**src/rtl/clk_div_pkg.sv**
```systemverilog
// clk_div_pkg: shared constants and helpers for the programmable clock divider.
package clk_div_pkg;
  localparam int DEF_WIDTH = 26;
  localparam int DEF_DIV = 24;
  localparam logic MODE_TOGGLE = 1'b0;
  localparam logic MODE_PULSE = 1'b1;
  function automatic int ch_bits(input int n);
    return (n > 1) ? $clog2(n) : 1;
  endfunction
endpackage

```
**src/rtl/clk_div_channel.sv**
```systemverilog
// clk_div_channel: one divider channel with shadowed divisor applied at count restart.
module clk_div_channel
  import clk_div_pkg::*;
#(
  parameter int WIDTH = DEF_WIDTH,
  parameter int DEFAULT_DIV = DEF_DIV
) (
  input  logic             clk_in,
  input  logic             rst,
  input  logic             en_i,
  input  logic             mode_i,
  input  logic             sync_i,
  input  logic             wr_i,
  input  logic [WIDTH-1:0] wdata_i,
  output logic             clk_out_o,
  output logic             tick_o,
  output logic             pending_o
);
  logic [WIDTH-1:0] count_q, count_d, div_q, div_d, shadow_q, shadow_d;
  logic tgl_q, tgl_d, tick_q, tick_d, pending_q, pending_d;
  logic term, apply, wr;
  // The shadow divisor only lands when count restarts, so count never exceeds div.
  always_comb begin
    term = en_i && (count_q == div_q);
    apply = pending_q && (sync_i || !en_i || term);
    wr = wr_i && !pending_q;
    count_d = (sync_i || apply || term) ? '0 : count_q + WIDTH'(en_i);
    tgl_d = sync_i ? 1'b0 : tgl_q ^ term;
    tick_d = !sync_i && term;
    div_d = apply ? shadow_q : div_q;
    shadow_d = wr ? wdata_i : shadow_q;
    pending_d = wr || (pending_q && !apply);
  end
  always_ff @(posedge clk_in) begin
    if (rst) begin
      count_q <= '0;
      div_q <= WIDTH'(DEFAULT_DIV);
      shadow_q <= WIDTH'(DEFAULT_DIV);
      tgl_q <= 1'b0;
      tick_q <= 1'b0;
      pending_q <= 1'b0;
    end else begin
      count_q <= count_d;
      div_q <= div_d;
      shadow_q <= shadow_d;
      tgl_q <= tgl_d;
      tick_q <= tick_d;
      pending_q <= pending_d;
    end
  end
  assign clk_out_o = (mode_i == MODE_TOGGLE) ? tgl_q : tick_q;
  assign tick_o = tick_q;
  assign pending_o = pending_q;
endmodule

```
**src/rtl/prog_clk_divider.sv**
```systemverilog
// prog_clk_divider: NCH independent programmable clock dividers with a shared config port.
module prog_clk_divider
  import clk_div_pkg::*;
#(
  parameter int WIDTH = DEF_WIDTH,
  parameter int NCH = 2,
  parameter int DEFAULT_DIV = DEF_DIV
) (
  input  logic                      clk_in,
  input  logic                      rst,
  input  logic [NCH-1:0]            en,
  input  logic [NCH-1:0]            mode,
  input  logic                      sync,
  input  logic                      cfg_valid,
  output logic                      cfg_ready,
  input  logic [ch_bits(NCH)-1:0]   cfg_ch,
  input  logic [WIDTH-1:0]          cfg_div,
  output logic [NCH-1:0]            clk_out,
  output logic [NCH-1:0]            tick,
  output logic [NCH-1:0]            pending
);
  localparam int CW = ch_bits(NCH);
  localparam int PW = 1 << CW;
  logic [PW-1:0] pend_x;
  // Unused channel codes read as not-pending, so they look ready and the write falls on no channel.
  assign pend_x = PW'(pending);
  assign cfg_ready = ~pend_x[cfg_ch];
  for (genvar i = 0; i < NCH; i++) begin : g_ch
    clk_div_channel #(.WIDTH(WIDTH), .DEFAULT_DIV(DEFAULT_DIV)) u_ch (
      .clk_in   (clk_in),
      .rst      (rst),
      .en_i     (en[i]),
      .mode_i   (mode[i]),
      .sync_i   (sync),
      .wr_i     (cfg_valid && cfg_ready && (cfg_ch == CW'(i))),
      .wdata_i  (cfg_div),
      .clk_out_o(clk_out[i]),
      .tick_o   (tick[i]),
      .pending_o(pending[i])
    );
  end
endmodule

```
**config.mk**
```make
export PLATFORM = asap7
export DESIGN_NAME = prog_clk_divider
export DESIGN_NICKNAME = d
export VERILOG_FILES = /design/src/rtl/clk_div_pkg.sv /design/src/rtl/clk_div_channel.sv /design/src/rtl/prog_clk_divider.sv
export SDC_FILE = /design/constraint.sdc
export NUM_CORES = 1
export LEC_CHECK = 0
export BUFFER_PORTS_ARGS = -buffer_cell BUFx2_ASAP7_75t_R
export CORE_ASPECT_RATIO = 0.5
export CORE_MARGIN = 0.75
export CORE_UTILIZATION = 23
export CORNER = WC
export DETAILED_ROUTE_END_ITERATION = 10
export SLEW_MARGIN = 20
export SYNTH_ARGS = -nofsm -noshare
export SYNTH_HDL_FRONTEND = slang
export SYNTH_SLANG_ARGS = --single-unit
```
**constraint.sdc**
```tcl
# times in ps, capacitances in fF
create_clock -name clk_in -period 730 [get_ports clk_in]
set_clock_uncertainty 15 [all_clocks]
set_input_delay 219 -clock clk_in [delete_from_list [all_inputs] [get_ports clk_in]]
set_output_delay 219 -clock clk_in [all_outputs]
set_load 5 [all_outputs]
```
-- Word-level counts from Yosys, hierarchy flattened
Cells that the tools add are included.
- register bits after elaboration: 162
- bits in latches: 0
- memory bits (writable): 0
- ROM bits: 0
- input bits: 35
- output and inout bits: 7
- logic and storage cells: 58
- memories: 0
- add/sub/neg operators: 2
- $mul: 0
- div/mod/pow operators: 0
- magnitude comparators: 1
- eq/ne operators: 2
- shift-type cells: 0
- muxes and demuxes: 4
- bitwise operators: 4
- reduce and logical (&&, ||, !) cells: 33
- operators with widths (operator ; number):
    $add A26 B1 Y26 ; 2
    $eq A26 B26 Y1 ; 2
    $logic_and A1 B1 Y1 ; 13
    $logic_or A1 B1 Y1 ; 10
    $logic_not A1 Y1 ; 7
    $reduce_or A2 Y1 ; 3
    $mux W1 ; 4
    $lt A1 B2 Y1 const B ; 1
    $not A1 Y1 ; 2
    $xor A1 B1 Y1 ; 2

-- Longest topological paths before layout
Gate-level depths: netlist (run 1).
- word-level depth: 7
- gate-level depth with buffers: 10
- depth with buffers taken out: 6

-- By module
From an unflattened synthesis (run 1), not the netlist that was laid out.
- cells, all modules: 1209
- area, all modules: 148.585 um^2
- by module, submodules not included (module ; instances ; cells each ; area each (um^2) ; seq. area each (um^2)):
    clk_div_channel ; 2 ; 601 ; 74.023 ; 23.620
    prog_clk_divider ; 1 ; 7 ; 0.539 ; 0.000

-- Least setup slack after synthesis (run 1)
Ideal clock, no wire load.
- path kind: in2reg
- start point: input en[0]
- end point: register g_ch[0].u_ch.count_q[23]
- setup time: 28.1 ps
- data arrival time: 624.8 ps
- required time: 686.9 ps
- path slack: 62.1 ps
- cell stages on the path: 7
- path buffers: 1
- cell sequence: INVx1 > OR5x1 > BUFx2 > OR5x1 > OR5x1 > XOR2x2 > AND2x2
- longest elaborated chain between the ends: 7
- elaborated cells on any way between the ends: 9
- classes of those cells: add/sub: 1; reduce/logical: 8
- RTL lines (item ; line ; RTL):
    start, declared ; prog_clk_divider.sv:11 ; input logic [NCH-1:0] en,
    branches (longest 7 deep; another with $add A26 B1 Y26) ; -- ;
    end signal, assigned ; clk_div_channel.sv:43 ; count_q <= count_d;
    end, declared ; clk_div_channel.sv:19 ; logic [WIDTH-1:0] count_q, count_d, div_q, div_d, shadow_q, shadow_d;
Several ways; the timed one is not identified.
A chain may end at the register's enable or synchronous reset.

-- Worst setup path after layout (run 1)
- start point: register g_ch[1].u_ch.pending_q
- end point: output pending[1]
- RTL lines (item ; line ; RTL):
    start, declared ; clk_div_channel.sv:20 ; logic tgl_q, tgl_d, tick_q, tick_d, pending_q, pending_d;
    start signal, assigned ; clk_div_channel.sv:48 ; pending_q <= pending_d;
    end, declared ; prog_clk_divider.sv:20 ; output logic [NCH-1:0] pending
No word-level cell between the ends.

==> qor.txt, run 1 <==
Status = finished clean
Setup violators final = 0
Die width = 33.5 µm
Via density = 7.12
Hold Vio Cnt, Final = 0
Setup TNS = 0 ps
M2 wire length = 787 µm
Layout area overhead = 6.21%
Yosys warns = 1
Max Cap Violations = 0
Top-area cell type share of the netlist area = 40.1%
Count of pins over their slew limit = 0
# Post-CTS Setup Buffers = 0
Initial Utilization = 23.1%
GRT Overall Usage = 4.13%
Simple-Gate Fraction of Synth Area = 15.4%
First-pass GRT wire length = 3170 µm
Main combinational cell family by area after synthesis = compound AO/OA/AOI/OAI gates
Crit path time final = 609 ps
Post-Syn Area per Cell = 0.139 µm²
Mapped Nets = 881
Compound-Gate Fraction of Synth Area = 24.6%
Worst hold slack = 72.4 ps
Top post-synthesis cells by area = DFFHQNx1, OA211x2, BUFx2, AO211x2, XOR2x2
Syn Inst Count = 846
# fillers = 2,043
Sequential power share = 42.9%
Hpwl dp = 1470 µm
Row cnt = 59
Slew margin rel. = 26.1%
Drt drc = 0
Initial DRT Pass Iterations = 4
WP data required = 496 ps
Post-synth cell types = 31
Post-synthesis xor/xnor area fraction = 8.31%
RSZ-0062 raised after global routing = false
Syn Std Cell Area = 118 µm²
Gate power share = 8.4%
Peak VDD IR = 1.51 mV
Most area-hungry cell type in the Yosys netlist = DFFHQNx1
WL M4 = 61 µm
Total grt overflow = 0
Die Footprint = 586 µm²
Total power = 0.000523 W
Post-synthesis adder-cell area fraction = 0%
Switch share = 22.8%
Fin crit share = 83.5%
Detailed Route Iter0 Violations = 170
I/O Pins = 42
Sequential element share of the synthesized area = 40.1%
Post-route ant nets = 0
Die Ht = 17.5 µm
Vias = 6,793
Clock slew at reported path FFs = 22 ps
Clock power share = 48.8%
Core Area = 509 µm²
# clock sinks = 162
Root Driver = BUFx8
PD cells = 4190 nW/µm²
Largest net degree at the start of global routing = 43
DRT Wirelength = 1970 µm
Int Pwr = 0.000402 W
H-tree depth = 4
Number of global-route vias before repair = 6,584
Port bufs = 41
Gpl congestion = 0.533
Worst hold-check path type = flip-flop to flip-flop
Final #Nets = 829
CTS tree = built
Sw power = 0.000119 W
Share of layout cells above drive strength 1 = 42.1%
CP endpoint kind = output pin
WL M3 = 1050 µm
Timing-limited maximum frequency = 1640 MHz
Critical path type = flip-flop to output pin
DR WL/cell = 2.06 µm
CTS resizes = 0
CP Data Arrival Time = 375 ps
Latest clock arrival within the worst-skew pair = 114 ps
CTS max path bufs = 2
Seq cells post-synth = 162
N_diodes = 0
Worst Setup Start Kind = flip-flop
TritonCTS buffer count = 17
Leakage = 1560 nW
Slew @ Worst Pin = 236 ps
Worst-path fanout max = 29
Hold_buf cts = 0
[cell usage in the layout, fill, tap and decap left out, types with 2 or more instances in the layout]
cell type       n
XOR2x2         31
OA211x2        99
BUFx10          2
AND3x1         33
AOI22x1         4
AO21x1         31
OAI22x1         2
INVx3           2
BUFx3           5
DFFHQNx1      161
OR2x2          17
AND2x2         31
OR4x1          21
OR5x1          11
NAND2x1        54
AO22x1          2
OAI21x1        11
OA21x2          6
OR3x1          23
AOI211x1       25
CKINVDCx5p33    4
AND5x1          3
AOI21x1         4
INVx1          75
BUFx24          2
BUFx2          56
OA22x2          2
NOR2x1          3
AO211x2        26
INVx6           2
BUFx16f        16
AND4x1          3
XNOR2x2        30
[layer usage]
layer | GRT usage (%) | vias to the layer above | part of all wire [%]
M1 | - | 2764 | -
M2 | 8.51 | 3744 | 40
M3 | 9.15 | 213 | 53
M4 | 0.985 | 72 | 3.1
M5 | 1.31 | 0 | 3.5
M6 | 0 | 0 | 0
M7 | 0 | - | 0
[registers in the layout, summed over array words and instances, names as in the netlist]
register / flops
g_ch.u_ch.tick_o: 2
g_ch.u_ch.count_q: 52
g_ch.u_ch.div_q: 52
g_ch.u_ch.shadow_q: 52
g_ch.u_ch.pending_o: 2
g_ch.u_ch.tgl_q: 2
[critical path, cell delays in order, from the launching register on]
cell and delay [ps]:
DFFHQNx1 87, INVx1 25, BUFx2 79, BUFx2 69
[area by class of cell]
cell class	count	area [µm²]	share of cell area [%]
Multi-Input combinational cell	475	56.9	45.6
Timing Repair Buffer	62	4.67	3.73
Tap cell	148	4.32	3.45
Clock inverter	9	1.76	1.41
Sequential cell	162	47.3	37.8
Clock buffer	22	6.71	5.37
Inverter	76	3.34	2.67
[worst paths after layout]
path	startpoint	endpoint	slack (ps)	cells after the start
hold / removal	g_ch[1].u_ch.div_q[0]	g_ch[1].u_ch.div_q[0]	72	1
hold reg to reg	g_ch[1].u_ch.div_q[0]	g_ch[1].u_ch.div_q[0]	72	1
setup / recovery	g_ch[1].u_ch.pending_o	pending[1]	121	3
setup reg to reg	g_ch[0].u_ch.count_q[8]	g_ch[0].u_ch.div_q[16]	122	7
[synth_stat cells]
master / instances
AND5x1: 3
BUFx2: 112
AOI21x1: 4
OAI21x1: 11
AO221x1: 1
AND2x2: 31
NOR2x1: 3
XOR2x2: 31
AND4x1: 3
AOI22x1: 4
OAI22x1: 2
OA222x2: 1
AO22x1: 2
AO222x2: 1
OA22x2: 2
OR4x1: 21
NAND2x1: 54
BUFx6f: 3
AND3x1: 33
OA21x2: 6
OR2x2: 17
AOI211x1: 25
OR3x1: 23
INVx1: 76
XNOR2x2: 30
OR5x1: 11
AO211x2: 26
AO21x1: 31
BUFx3: 18
DFFHQNx1: 162
OA211x2: 99
[power groups by stage]
stage	Sequential, W	Clock, W	Combinational (W)
floorplan	0.000230	0	0.0000440
global placement	0.000230	0	0.0000434
detailed placement	0.000231	0	0.0000438
CTS	0.000224	0.000257	0.0000440
global route	0.000225	0.000264	0.0000462
finish	0.000224	0.000255	0.0000437
[through the flow]
step | instance area, µm² | setup slack, ps | cells | util [%]
6_report | 125 | 121 | 954 | 24.5
3_3_place_gp | 117 | 55.0 | 923 | 22.9
2_1_floorplan | 118 | 62.1 | 846 | -
4_1_cts | 125 | 116 | 954 | 24.5
5_1_grt | 125 | 100 | 954 | 24.5
3_5_place_dp | 117 | 50.5 | 923 | 22.9
[cell families after synthesis]
kind of cell           after synthesis
XOR/XNOR                            61
AO/OA/AOI/OAI                      215
buffers and inverters              209
AND/OR/NAND/NOR                    199
flip-flops                         162
Note: power is estimated with default switching activity, not from simulation.
==> run 2: changes to the inputs <==
--- a/config.mk
+++ b/config.mk
@@ -5,6 +5,7 @@
 export SDC_FILE = /design/constraint.sdc
 export NUM_CORES = 1
 export LEC_CHECK = 0
+export ABC_AREA = 1
 export BUFFER_PORTS_ARGS = -buffer_cell BUFx2_ASAP7_75t_R
 export CORE_ASPECT_RATIO = 0.5
 export CORE_MARGIN = 0.75
==> constraint.sdc (replaced) <==
# times in ps, capacitances in fF
create_clock -name clk_in -period 605 [get_ports clk_in]
set_clock_uncertainty 15 [all_clocks]
set_input_delay 181.5 -clock clk_in [delete_from_list [all_inputs] [get_ports clk_in]]
set_output_delay 181.5 -clock clk_in [all_outputs]
set_load 5 [all_outputs]
==> qor.txt, run 2 <==
DRT Wirelength = 2370 µm
Row cnt = 62
Sequential element share of the synthesized area = 36.3%
Mapped Nets = 1,037
Latest clock arrival within the worst-skew pair = 114 ps
Top-count cell post-synth = DFFHQNx1
Die Footprint = 643 µm²
Die width = 35.1 µm
Core Area = 562 µm²
Slew @ Worst Pin = 178 ps
Seq cells post-synth = 162
First-pass GRT wire length = 3730 µm
Most frequent cells in the layout = DFFHQNx1, INVx1, NAND2x1
Top-area cell type share of the netlist area = 36.3%
Largest net degree at the start of global routing = 57
Crit path time final = 548 ps
Number of global-route vias before repair = 7,219
PD cells = 4470 nW/µm²
Hold Vio Cnt, Final = 0
WL M3 = 1210 µm
Leakage = 1820 nW
Peak VDD IR = 2.00 mV
# Post-CTS Setup Buffers = 0
Synth Flop Type = DFFHQNx1
Total grt overflow = 0
Yosys warns = 1
Timing-limited maximum frequency = 1820 MHz
Top post-synthesis cells by area = DFFHQNx1, NAND2x1, OA21x2, NAND3x1, XOR2x2
DP Area = 136 µm²
Slew margin rel. = 44.5%
Worst Setup Start Kind = flip-flop
WP data required = 409 ps
DR WL/cell = 1.96 µm
CP endpoint kind = output pin
Share of synthesized registers carrying an async set or reset = 0%
WL M4 = 79 µm
Most area-hungry cell type in the Yosys netlist = DFFHQNx1
N_diodes = 0
Setup violators final = 0
Gpl congestion = 0.538
Layout area overhead = 11.3%
Hpwl dp = 1810 µm
CTS resizes = 0
Initial DRT Pass Iterations = 3
Share of layout cells above drive strength 1 = 31.7%
Finished Layout Cells = 1,212
Final #Nets = 1,078
H-tree depth = 4
Worst-path fanout max = 5
Fin util = 25.7%
Post-synth cell types = 27
I/O Pins = 42
Vias = 7,660
Hold_buf cts = 0
Final instance area = 145 µm²
Most common cell after layout, fill and taps aside = DFFHQNx1
Inst Count DP = 1,178
Port bufs = 41
Initial Utilization = 23.1%
Status = finished clean
DP Worst Slack = 27.5 ps
Syn Std Cell Area = 130 µm²
CP Data Arrival Time = 352 ps
Post-route ant nets = 0
PnR worst setup slack = 56.8 ps
Setup TNS = 0 ps
CTS max path bufs = 2
Die Ht = 18.3 µm
Top flop regs = g_ch.u_ch.count_q x52, g_ch.u_ch.div_q x52, g_ch.u_ch.shadow_q x52
Root Driver = BUFx8
Top cells by instance count after synthesis = DFFHQNx1, INVx1, NAND2x1
# clock sinks = 162
Max Cap Violations = 0
M2 wire length = 1040 µm
GRT Overall Usage = 4.60%
RSZ-0062 raised after global routing = false
Syn Inst Count = 1,002
CTS tree = built
Critical path type = flip-flop to output pin
Fin crit share = 90.6%
TritonCTS buffer count = 17
Clock slew at reported path FFs = 19 ps
Via density = 6.32
Worst hold-check path type = flip-flop to flip-flop
Drt drc = 0
Post-Syn Area per Cell = 0.130 µm²
Detailed Route Iter0 Violations = 98
Count of pins over their slew limit = 0
[run 2: path summary, 6_finish.rpt]
check                                               from  slack, ps  depth (start not counted)                endpoint
worst max register to register  g_ch[1].u_ch.count_q[20]         78                         11  g_ch[1].u_ch.pending_o
worst min register to register  g_ch[1].u_ch.shadow_q[3]         79                          3   g_ch[1].u_ch.div_q[3]
worst min-delay path            g_ch[1].u_ch.shadow_q[3]         79                          3   g_ch[1].u_ch.div_q[3]
worst max-delay path              g_ch[1].u_ch.pending_o         57                          3               cfg_ready
[run 2: logic make-up after synthesis]
kind of cell    count (synthesis)  share of synthesized area [%]
xor+xnor                       69                           8.51
buf+inv                       217                           9.27
flops                         162                           36.3
compound gates                198                           16.5
simple gates                  356                           29.4
[run 2: where the power goes]
part | total (W) | switching [W] | leakage [nW] | internal [W]
clock network | 0.000324 | 0.000111 | 173 | 0.000213
registers | 0.000264 | 0.00000323 | 425 | 0.000261
logic | 0.0000580 | 0.0000336 | 1220 | 0.0000231
total | 0.000646 | 0.000148 | 1820 | 0.000497
[run 2: worst max-delay path: stages, from the launching register on]
cell      delay (ps)
DFFHQNx1         112
AND2x2            52
AO21x1            34
BUFx2             42
[run 2: final cells by class]
| cell class | count | area, µm² |
|---|---|---|
| clock buffer | 27 | 7.61 |
| inverter | 169 | 7.64 |
| tap | 156 | 4.55 |
| fill | 2374 | 418 |
| clock inverter | 5 | 0.729 |
| sequential | 162 | 47.2 |
| multi-input combinational | 623 | 70.8 |
| timing repair buffer | 70 | 6.17 |
[run 2: through the flow]
stage	hold WS [ps]	total power, W
3_5_place_dp	84.8	0.000329
4_1_cts	79.4	0.000649
3_3_place_gp	84.2	0.000329
6_report	78.9	0.000646
2_1_floorplan	82.0	0.000320
5_1_grt	86.5	0.000661
[run 2: per-layer routing]
layer	share of wire [%]	up-vias	track usage (%)
M7	0	-	0
M6	0	0	0
M5	1.9	0	0.991
M4	3.3	60	1.19
M3	51	187	9.60
M2	44	4205	10.5
M1	-	3208	-
==> run 3: changes to the inputs <==
--- a/config.mk
+++ b/config.mk
@@ -5,7 +5,6 @@
 export SDC_FILE = /design/constraint.sdc
 export NUM_CORES = 1
 export LEC_CHECK = 0
-export ABC_AREA = 1
 export BUFFER_PORTS_ARGS = -buffer_cell BUFx2_ASAP7_75t_R
 export CORE_ASPECT_RATIO = 0.5
 export CORE_MARGIN = 0.75
@@ -16,3 +15,4 @@
 export SYNTH_ARGS = -nofsm -noshare
 export SYNTH_HDL_FRONTEND = slang
 export SYNTH_SLANG_ARGS = --single-unit
+export TNS_END_PERCENT = 30
==> constraint.sdc (replaced) <==
# times in ps, capacitances in fF
create_clock -name clk_in -period 690 [get_ports clk_in]
set_clock_uncertainty 15 [all_clocks]
set_input_delay 207 -clock clk_in [delete_from_list [all_inputs] [get_ports clk_in]]
set_output_delay 207 -clock clk_in [all_outputs]
set_load 5 [all_outputs]
==> qor.txt, run 3 (same netlist as run 1, synthesis figures left out) <==
Timing-limited maximum frequency = 1690 MHz
Detailed Route Iter0 Violations = 179
Share of layout cells above drive strength 1 = 42.0%
Initial Utilization = 23.1%
CP endpoint kind = flip-flop
Switch share = 24.3%
CTS resizes = 0
Total grt overflow = 0
Vias = 6,748
Critical path, cell by cell = XOR2x2 > OR4x1 > OR5x1 > OR4x1 > BUFx3 > AO211x2 > OA211x2
Most common cell after layout, fill and taps aside = DFFHQNx1
Setup TNS = 0 ps
Leakage = 1550 nW
# Post-CTS Setup Buffers = 0
Status = finished clean
Count of pins over their slew limit = 0
Most frequent cells in the layout = DFFHQNx1, OA211x2, INVx1
RSZ-0062 raised after global routing = false
Clock slew at reported path FFs = 20 ps
DRT Wirelength = 1980 µm
Peak VDD IR = 2.37 mV
Gate power share = 8.6%
Crit path time final = 590 ps
Die Footprint = 586 µm²
Row cnt = 59
Setup violators final = 0
DR WL/cell = 2.08 µm
Hold Vio Cnt, Final = 0
Fin crit share = 85.5%
H-tree depth = 4
Worst hold-check path type = flip-flop to flip-flop
Critical path type = flip-flop to flip-flop
Slew margin rel. = 26.5%
Latest clock arrival within the worst-skew pair = 114 ps
Gpl congestion = 0.522
Total power = 0.000539 W
Core Area = 509 µm²
Port bufs = 41
First-pass GRT wire length = 3200 µm
TritonCTS buffer count = 17
Layout area overhead = 5.97%
Worst Setup Start Kind = flip-flop
Die width = 33.5 µm
Root Driver = BUFx8
# clock sinks = 162
WP data required = 777 ps
Drt drc = 0
Die Ht = 17.5 µm
Worst-path fanout max = 28
WL M3 = 1060 µm
Top flop regs = g_ch.u_ch.count_q x52, g_ch.u_ch.div_q x52, g_ch.u_ch.shadow_q x52
Initial DRT Pass Iterations = 4
I/O Pins = 42
WL M4 = 71 µm
Clock power share = 47.4%
Slowest CP cell = DFFHQNx1
Max Cap Violations = 0
Hold_buf cts = 0
Final #Nets = 827
PD cells = 4320 nW/µm²
Slew @ Worst Pin = 235 ps
CP Data Arrival Time = 677 ps
Post-route ant nets = 0
Sequential power share = 44.0%
Number of global-route vias before repair = 6,530
CTS tree = built
Hpwl dp = 1460 µm
Largest net degree at the start of global routing = 54
Int Pwr = 0.000406 W
Crit-path max cell delay = 106 ps
N_diodes = 0
GRT Overall Usage = 4.19%
CTS max path bufs = 2
Crit path top cell by count = OR4x1
M2 wire length = 798 µm
Via density = 7.08
Sw power = 0.000131 W
run 3: worst max-delay path, delay by kind of cell (launching register included):
kind | cells | cell delay (ps)
DFF | 1 | 106
and+or+nand+nor | 3 | 218
buffers and inverters | 1 | 78
AOI/OAI and AO/OA | 2 | 100
xor gates and xnor gates | 1 | 53
run 3: path summary, 6_finish.rpt:
check / slack, ps / cells past startpoint / startpoint / to
worst min register to register: 74 / 1 / g_ch[1].u_ch.div_q[0] / g_ch[1].u_ch.div_q[0]
worst min-delay path: 74 / 1 / g_ch[1].u_ch.div_q[0] / g_ch[1].u_ch.div_q[0]
worst max-delay path: 100 / 7 / g_ch[0].u_ch.count_q[8] / g_ch[0].u_ch.div_q[8]
worst max register to register: 100 / 7 / g_ch[0].u_ch.count_q[8] / g_ch[0].u_ch.div_q[8]
run 3: layout make-up:
| class | count | area (µm²) |
|---|---|---|
| clock buffer | 20 | 5.83 |
| clock inverter | 12 | 2.43 |
| fill | 2031 | 385 |
| inverter | 76 | 3.34 |
| multi-input combinational | 475 | 56.9 |
| sequential | 162 | 47.3 |
| tap | 148 | 4.32 |
| timing repair buffer | 60 | 4.59 |
run 3: per-layer routing:
| metal | up-vias | GRT usage (%) | share of wire [%] |
|---|---|---|---|
| M7 | - | 0 | 0 |
| M6 | 0 | 0 | 0 |
| M5 | 0 | 1.17 | 2.5 |
| M4 | 69 | 0.894 | 3.6 |
| M3 | 226 | 9.21 | 53 |
| M2 | 3692 | 8.94 | 40 |
| M1 | 2761 | - | - |
run 3: power by group through the flow:
stage	logic [W]	registers [W]	clock network, W
6_report	0.0000465	0.000237	0.000255
5_1_grt	0.0000490	0.000237	0.000267
4_1_cts	0.0000467	0.000237	0.000259
3_5_place_dp	0.0000465	0.000244	0
3_3_place_gp	0.0000460	0.000244	0
2_1_floorplan	0.0000465	0.000243	0
run 3: metrics by stage:
step	std cells	utilization [%]	setup WS, ps	cell area [µm²]	hold WS [ps]
3_5_place_dp	921	22.9	36.7	116	70.8
4_1_cts	953	24.5	97.9	125	72.9
3_3_place_gp	921	22.9	40.9	116	71.6
6_report	953	24.5	100	125	73.8
2_1_floorplan	846	-	34.1	118	67.5
5_1_grt	953	24.5	83.7	125	76.5
